--- src/rtl/fpu_pkg.sv ---
// Shared single-precision constants, field helpers and the multiplier stage payloads.
package fpu_pkg;

    localparam int BIAS    = 127;
    localparam int EXP_MAX = 255;
    localparam int MANT_W  = 23;
    localparam int ES_W    = 10;

    // Stage-1 payload: unpacked sign/flags, biased exponent sum, two partial products.
    typedef struct packed {
        logic                   sign;
        logic                   zero;
        logic                   inf;
        logic signed [ES_W-1:0] es;
        logic [35:0]            pp_lo;
        logic [35:0]            pp_hi;
    } s1_t;

    // Stage-2 payload: normalized 24b mantissa with guard and sticky for rounding.
    typedef struct packed {
        logic                   sign;
        logic                   zero;
        logic                   inf;
        logic signed [ES_W-1:0] es;
        logic [MANT_W:0]        mant;
        logic                   guard;
        logic                   sticky;
    } s2_t;

    function automatic logic f_sign(input logic [31:0] x);
        return x[31];
    endfunction

    function automatic logic [7:0] f_exp(input logic [31:0] x);
        return x[30:23];
    endfunction

    // Mantissa with the hidden bit restored; only meaningful for normal inputs.
    function automatic logic [MANT_W:0] f_mant(input logic [31:0] x);
        return {1'b1, x[22:0]};
    endfunction

endpackage

--- src/rtl/fmul_round_pack.sv ---
// Round-to-nearest-even, overflow/underflow clamping and IEEE packing of a
// normalized mantissa; purely combinational so it can sit in any final stage.
module fmul_round_pack
    import fpu_pkg::*;
(
    input  s2_t         i_s2,
    output logic [31:0] o_result
);

    logic                   w_up;
    logic [MANT_W+1:0]      w_mr;
    logic                   w_carry;
    logic [MANT_W:0]        w_mant;
    logic signed [ES_W-1:0] w_exp;

    assign w_up    = i_s2.guard && (i_s2.sticky || i_s2.mant[0]);
    assign w_mr    = {1'b0, i_s2.mant} + (MANT_W+2)'(w_up);
    assign w_carry = w_mr[MANT_W+1];
    // A carry out means the mantissa rolled over to exactly 2.0 -> 1.0 with exp+1.
    assign w_mant  = w_carry ? {1'b1, {MANT_W{1'b0}}} : w_mr[MANT_W:0];
    assign w_exp   = w_carry ? i_s2.es + 10'sd1 : i_s2.es;

    always_comb begin
        o_result = {i_s2.sign, w_exp[7:0], w_mant[MANT_W-1:0]};
        if (i_s2.inf) begin
            o_result = {i_s2.sign, 8'hFF, {MANT_W{1'b0}}};
        end else if (i_s2.zero) begin
            o_result = {i_s2.sign, 31'd0};
        end else if (w_exp >= ES_W'(EXP_MAX)) begin
            o_result = {i_s2.sign, 8'hFF, {MANT_W{1'b0}}};
        end else if (w_exp <= 10'sd0) begin
            o_result = {i_s2.sign, 31'd0};
        end
    end

endmodule

--- src/rtl/fmul_pipe.sv ---
// Three-stage pipelined single-precision multiplier with valid/ready on both
// sides, a tag travelling with each operation, and a synchronous flush.
module fmul_pipe
    import fpu_pkg::*;
#(
    parameter int TAG_W = 5
) (
    input  logic             clk,
    input  logic             rstn,
    input  logic             in_valid,
    output logic             in_ready,
    input  logic [31:0]      rs1,
    input  logic [31:0]      rs2,
    input  logic [TAG_W-1:0] in_tag,
    input  logic             flush,
    output logic             out_valid,
    input  logic             out_ready,
    output logic [31:0]      rd,
    output logic [TAG_W-1:0] out_tag
);

    logic             w_adv;
    logic             r_v1, r_v2, r_v3;
    s1_t              w_s1, r_s1;
    s2_t              w_s2, r_s2;
    logic [TAG_W-1:0] r_tag1, r_tag2, r_tag3;
    logic [31:0]      r_rd;
    logic [31:0]      w_res;

    logic [7:0]       w_e1, w_e2;
    logic [MANT_W:0]  w_ma, w_mb;
    logic [47:0]      w_p;

    // The whole pipe moves as one; bubbles are carried, never squeezed out.
    assign w_adv     = !r_v3 || out_ready;
    assign in_ready  = w_adv;
    assign out_valid = r_v3;
    assign rd        = r_rd;
    assign out_tag   = r_tag3;

    assign w_e1 = f_exp(rs1);
    assign w_e2 = f_exp(rs2);
    assign w_ma = f_mant(rs1);
    assign w_mb = f_mant(rs2);

    always_comb begin
        w_s1.sign  = f_sign(rs1) ^ f_sign(rs2);
        w_s1.zero  = (w_e1 == 8'd0) || (w_e2 == 8'd0);
        w_s1.inf   = ((w_e1 == 8'hFF) && (w_e2 != 8'd0)) ||
                     ((w_e2 == 8'hFF) && (w_e1 != 8'd0));
        w_s1.es    = ES_W'(w_e1) + ES_W'(w_e2) - ES_W'(BIAS);
        w_s1.pp_lo = 36'(w_ma) * 36'(w_mb[11:0]);
        w_s1.pp_hi = 36'(w_ma) * 36'(w_mb[23:12]);
    end

    assign w_p = 48'(r_s1.pp_lo) + {r_s1.pp_hi, 12'd0};

    always_comb begin
        w_s2.sign = r_s1.sign;
        w_s2.zero = r_s1.zero;
        w_s2.inf  = r_s1.inf;
        if (w_p[47]) begin
            w_s2.es     = r_s1.es + 10'sd1;
            w_s2.mant   = w_p[47:24];
            w_s2.guard  = w_p[23];
            w_s2.sticky = |w_p[22:0];
        end else begin
            w_s2.es     = r_s1.es;
            w_s2.mant   = w_p[46:23];
            w_s2.guard  = w_p[22];
            w_s2.sticky = |w_p[21:0];
        end
    end

    fmul_round_pack u_round_pack (
        .i_s2     (r_s2),
        .o_result (w_res)
    );

    // Flush wins over advance, so an input offered alongside it is dropped.
    always_ff @(posedge clk or negedge rstn) begin
        if (!rstn) begin
            r_v1 <= 1'b0;
            r_v2 <= 1'b0;
            r_v3 <= 1'b0;
        end else if (flush) begin
            r_v1 <= 1'b0;
            r_v2 <= 1'b0;
            r_v3 <= 1'b0;
        end else if (w_adv) begin
            r_v1 <= in_valid;
            r_v2 <= r_v1;
            r_v3 <= r_v2;
        end
    end

    always_ff @(posedge clk or negedge rstn) begin
        if (!rstn) begin
            r_s1   <= '0;
            r_s2   <= '0;
            r_rd   <= 32'd0;
            r_tag1 <= '0;
            r_tag2 <= '0;
            r_tag3 <= '0;
        end else if (w_adv) begin
            r_s1   <= w_s1;
            r_s2   <= w_s2;
            r_rd   <= w_res;
            r_tag1 <= in_tag;
            r_tag2 <= r_tag1;
            r_tag3 <= r_tag2;
        end
    end

endmodule

--- config.mk ---
export PLATFORM = ihp-sg13g2
export DESIGN_NAME = fmul_pipe
export DESIGN_NICKNAME = d
export VERILOG_FILES = /design/src/rtl/fpu_pkg.sv /design/src/rtl/fmul_round_pack.sv /design/src/rtl/fmul_pipe.sv
export SDC_FILE = /design/constraint.sdc
export NUM_CORES = 2
export LEC_CHECK = 0
export ABC_AREA = 1
export CAP_MARGIN = 20
export CORE_MARGIN = 30
export CORE_UTILIZATION = 60
export CTS_CLUSTER_DIAMETER = 40
export CTS_CLUSTER_SIZE = 6
export DETAILED_ROUTE_END_ITERATION = 10
export DONT_BUFFER_PORTS = 1
export GPL_TIMING_DRIVEN = 0
export PLACE_DENSITY = 0.75
export REMOVE_ABC_BUFFERS = 1
export SETUP_SLACK_MARGIN = 0.4
export SYNTH_ARGS = -nofsm -noshare
export SYNTH_HDL_FRONTEND = slang
export SYNTH_SLANG_ARGS = --single-unit
--- constraint.sdc ---
create_clock -name clk -period 4.1 [get_ports clk]
set_input_delay 0.615 -clock clk [delete_from_list [all_inputs] [get_ports clk]]
set_output_delay 0.615 -clock clk [all_outputs]
set_load 0.01 [all_outputs]
==> flow_summary.ini <==
[floorplan]
die_x_microns = 360.8
die_y_microns = 360.8
taps = 0
num_rows = 79
core_sq_um = 89730
ios = 113
dieArea_sq_um = 130200
start_util = 0.6049

[timing]
worstMarginPinSlew_ns = 0.4030
min_period_over_period = 1.090
holdWs_ns = 0.2894
hold_violations = 0
finalClockSkew_ns = 0.008980
slew_violations = 0
worst_slack_ns = -0.3703
rsz0062_at_grt = yes
timing.setup.tns_ns = -6.057
drv_fanout = 1
max_slew_margin = 0.8393
setup_viol = 38
fin_crit_ns = 4.470
fmax_mhz = 223.7

[job]
cap_violations = 0

[critical_path]
r2r-start = r_s2[1]
arrival_ns = 4.63
cp-start-kind = input port
cp-end-kind = flip-flop
crit_top_cell = buf_1
path_class = input port to flip-flop
required_ns = 4.26
crit_start = rs2[7]
worst-path-max-fanout = 24
critical-path-max-stage-delay_ns = 0.23
crit_slowest_cell = xnor2_1

[clock_network]
numCtsBuffers = 49
cts_root_buffer = buf_16
clock_latency_ns = 0.29
clockBufferDepth = 3
path_clk_slew_ns = 0.03
cts_tree = done
htree_num_levels = 5
clock-sinks = 174

[final_layout]
final_cell_mix = nand2_1, inv_1, xnor2_1
mostFrequentLayoutCell = nand2_1
nets = 5125
drive_gt1_frac = 0.08236
area_growth_pct = 3.420
final_util = 0.6256
n_antenna_cell = 0

[logic_synthesis]
synth_seq_cells = 174
synth_area_per_cell_sq_um = 11.04
syn_inst = 4917
netlist_area_sq_um = 54280
synth.distinct_cells = 38
synth_flop_cell = dfrbpq_1
ys.warnings.count = 1
yosysSeqAreaShare = 0.1570

[grt]
grt-ovfl-total = 0
track_usage = 0.09912
antenna_found_initial = 0
grt_pass1_vias = 26980
grt_max_degree = 175
grt_first_pass_wirelength_microns = 163600

[routing]
drcViolationCount = 0
routedWlPerCell_microns = 20.64
firstDrtPassIters = 5
via_count = 28940
first_iter_violations = 1258
wl_microns = 104500
drt-vias-per-instance = 5.716
ant_nets = 0

[power_and_ir_drop]
pwr_density_cell_nw_per_um2 = 356.1
ir_drop_mv = 26.48
power_leakage_nw = 2388

[outcome]
status = complete, but fails checks
violations = max-fanout violations, negative setup slack

[min_path]
hp-class = flip-flop to flip-flop
hold_start = r_s2[0]

[place]
pre_cts_ws_ns = -0.9811
io_buffers = 0
dp_hpwl_microns = 77240
gp_congestion = 0.4913
-- Yosys cell counts, types with 91 or more instances --
master	instances	area share
nor2_1	368	0.049
a21o_1	103	0.024
nand2b_1	151	0.025
nand3_1	179	0.030
o21ai_1	242	0.040
a21oi_1	292	0.049
xor2_1	365	0.098
a22oi_1	91	0.018
and2_1	124	0.021
dfrbpq_1	174	0.16
nor2b_1	116	0.019
xnor2_1	505	0.14
buf_1	108	0.014
inv_1	634	0.064
nand2_1	1021	0.14
nand2_2	128	0.026
-- where the power goes --
part           switching, mW  total (mW)  internal, mW
sequential             0.343        3.91          3.57
combinational           7.37        13.6          6.26
clock                  0.704        2.45          1.74
-- flip-flops by register name, summed over array words and instances (netlist names) --
register,flops
r_s1,85
r_tag2,5
r_s2,39
r_v2,1
rd,32
out_valid,1
r_tag1,5
out_tag,5
r_v1,1
-- stage by stage --
step	instances	cell area (sq um)	power (mW)
finish	5063	56140	19.99
global route	5063	56140	21.61
CTS	4932	54760	18.67
detailed placement	4752	51070	15.45
global placement	4688	50610	15.24
floorplan	4688	50610	13.41
-- critical path: cells and delay by family --
kind / cells / cell delay (ns)
buffers and inverters: 26 / 1.82
AO/OA/AOI/OAI: 4 / 0.43
AND/OR/NAND/NOR: 17 / 1.02
XOR/XNOR: 4 / 0.73
-- worst paths after layout --
kind / endpoint / slack [ns] / cells after the start
worst min register to register: r_s2[0] / 0.29 / 2
worst max register to register: rd[28] / -0.29 / 68
min in group asynchronous: out_valid / 0.45 / 0
max in group asynchronous: r_s1[63] / 3.49 / 0
worst max-delay path: r_s1[53] / -0.37 / 51
worst min-delay path: r_s2[0] / 0.29 / 2
-- layout make-up --
cell class	count	area (sq um)
clock buffers	49	2223
clock inverters	14	76.20
inverters	671	3783
repair buffers	312	2778
multi-input cells	3843	38740
fillers	5047	33590
flip-flops and latches	174	8531
-- cell families after synthesis --
family,after synthesis,share of synthesized area
compound gates,736,0.1337
xor+xnor,870,0.2327
buf+inv,900,0.1369
flops,174,0.1570
mux,17,0.005683
simple gates,2220,0.3341
-- timing repair --
item                                    CTS  global route
hold buffers                              0             0
setup buffers                           117           131
endpoints found under the setup margin   87            96
pin swaps                                78           136
resized for setup                        88            88
-- layer usage --
layer / track usage / up-vias / routed length [microns]
Metal1: - / 15520 / -
Metal2: 0.2443 / 12680 / 56150
Metal3: 0.1591 / 733 / 43640
Metal4: 0.001505 / 0 / 4732
Metal5: 0 / - / 0
Note: power is estimated with default switching activity, not from simulation.
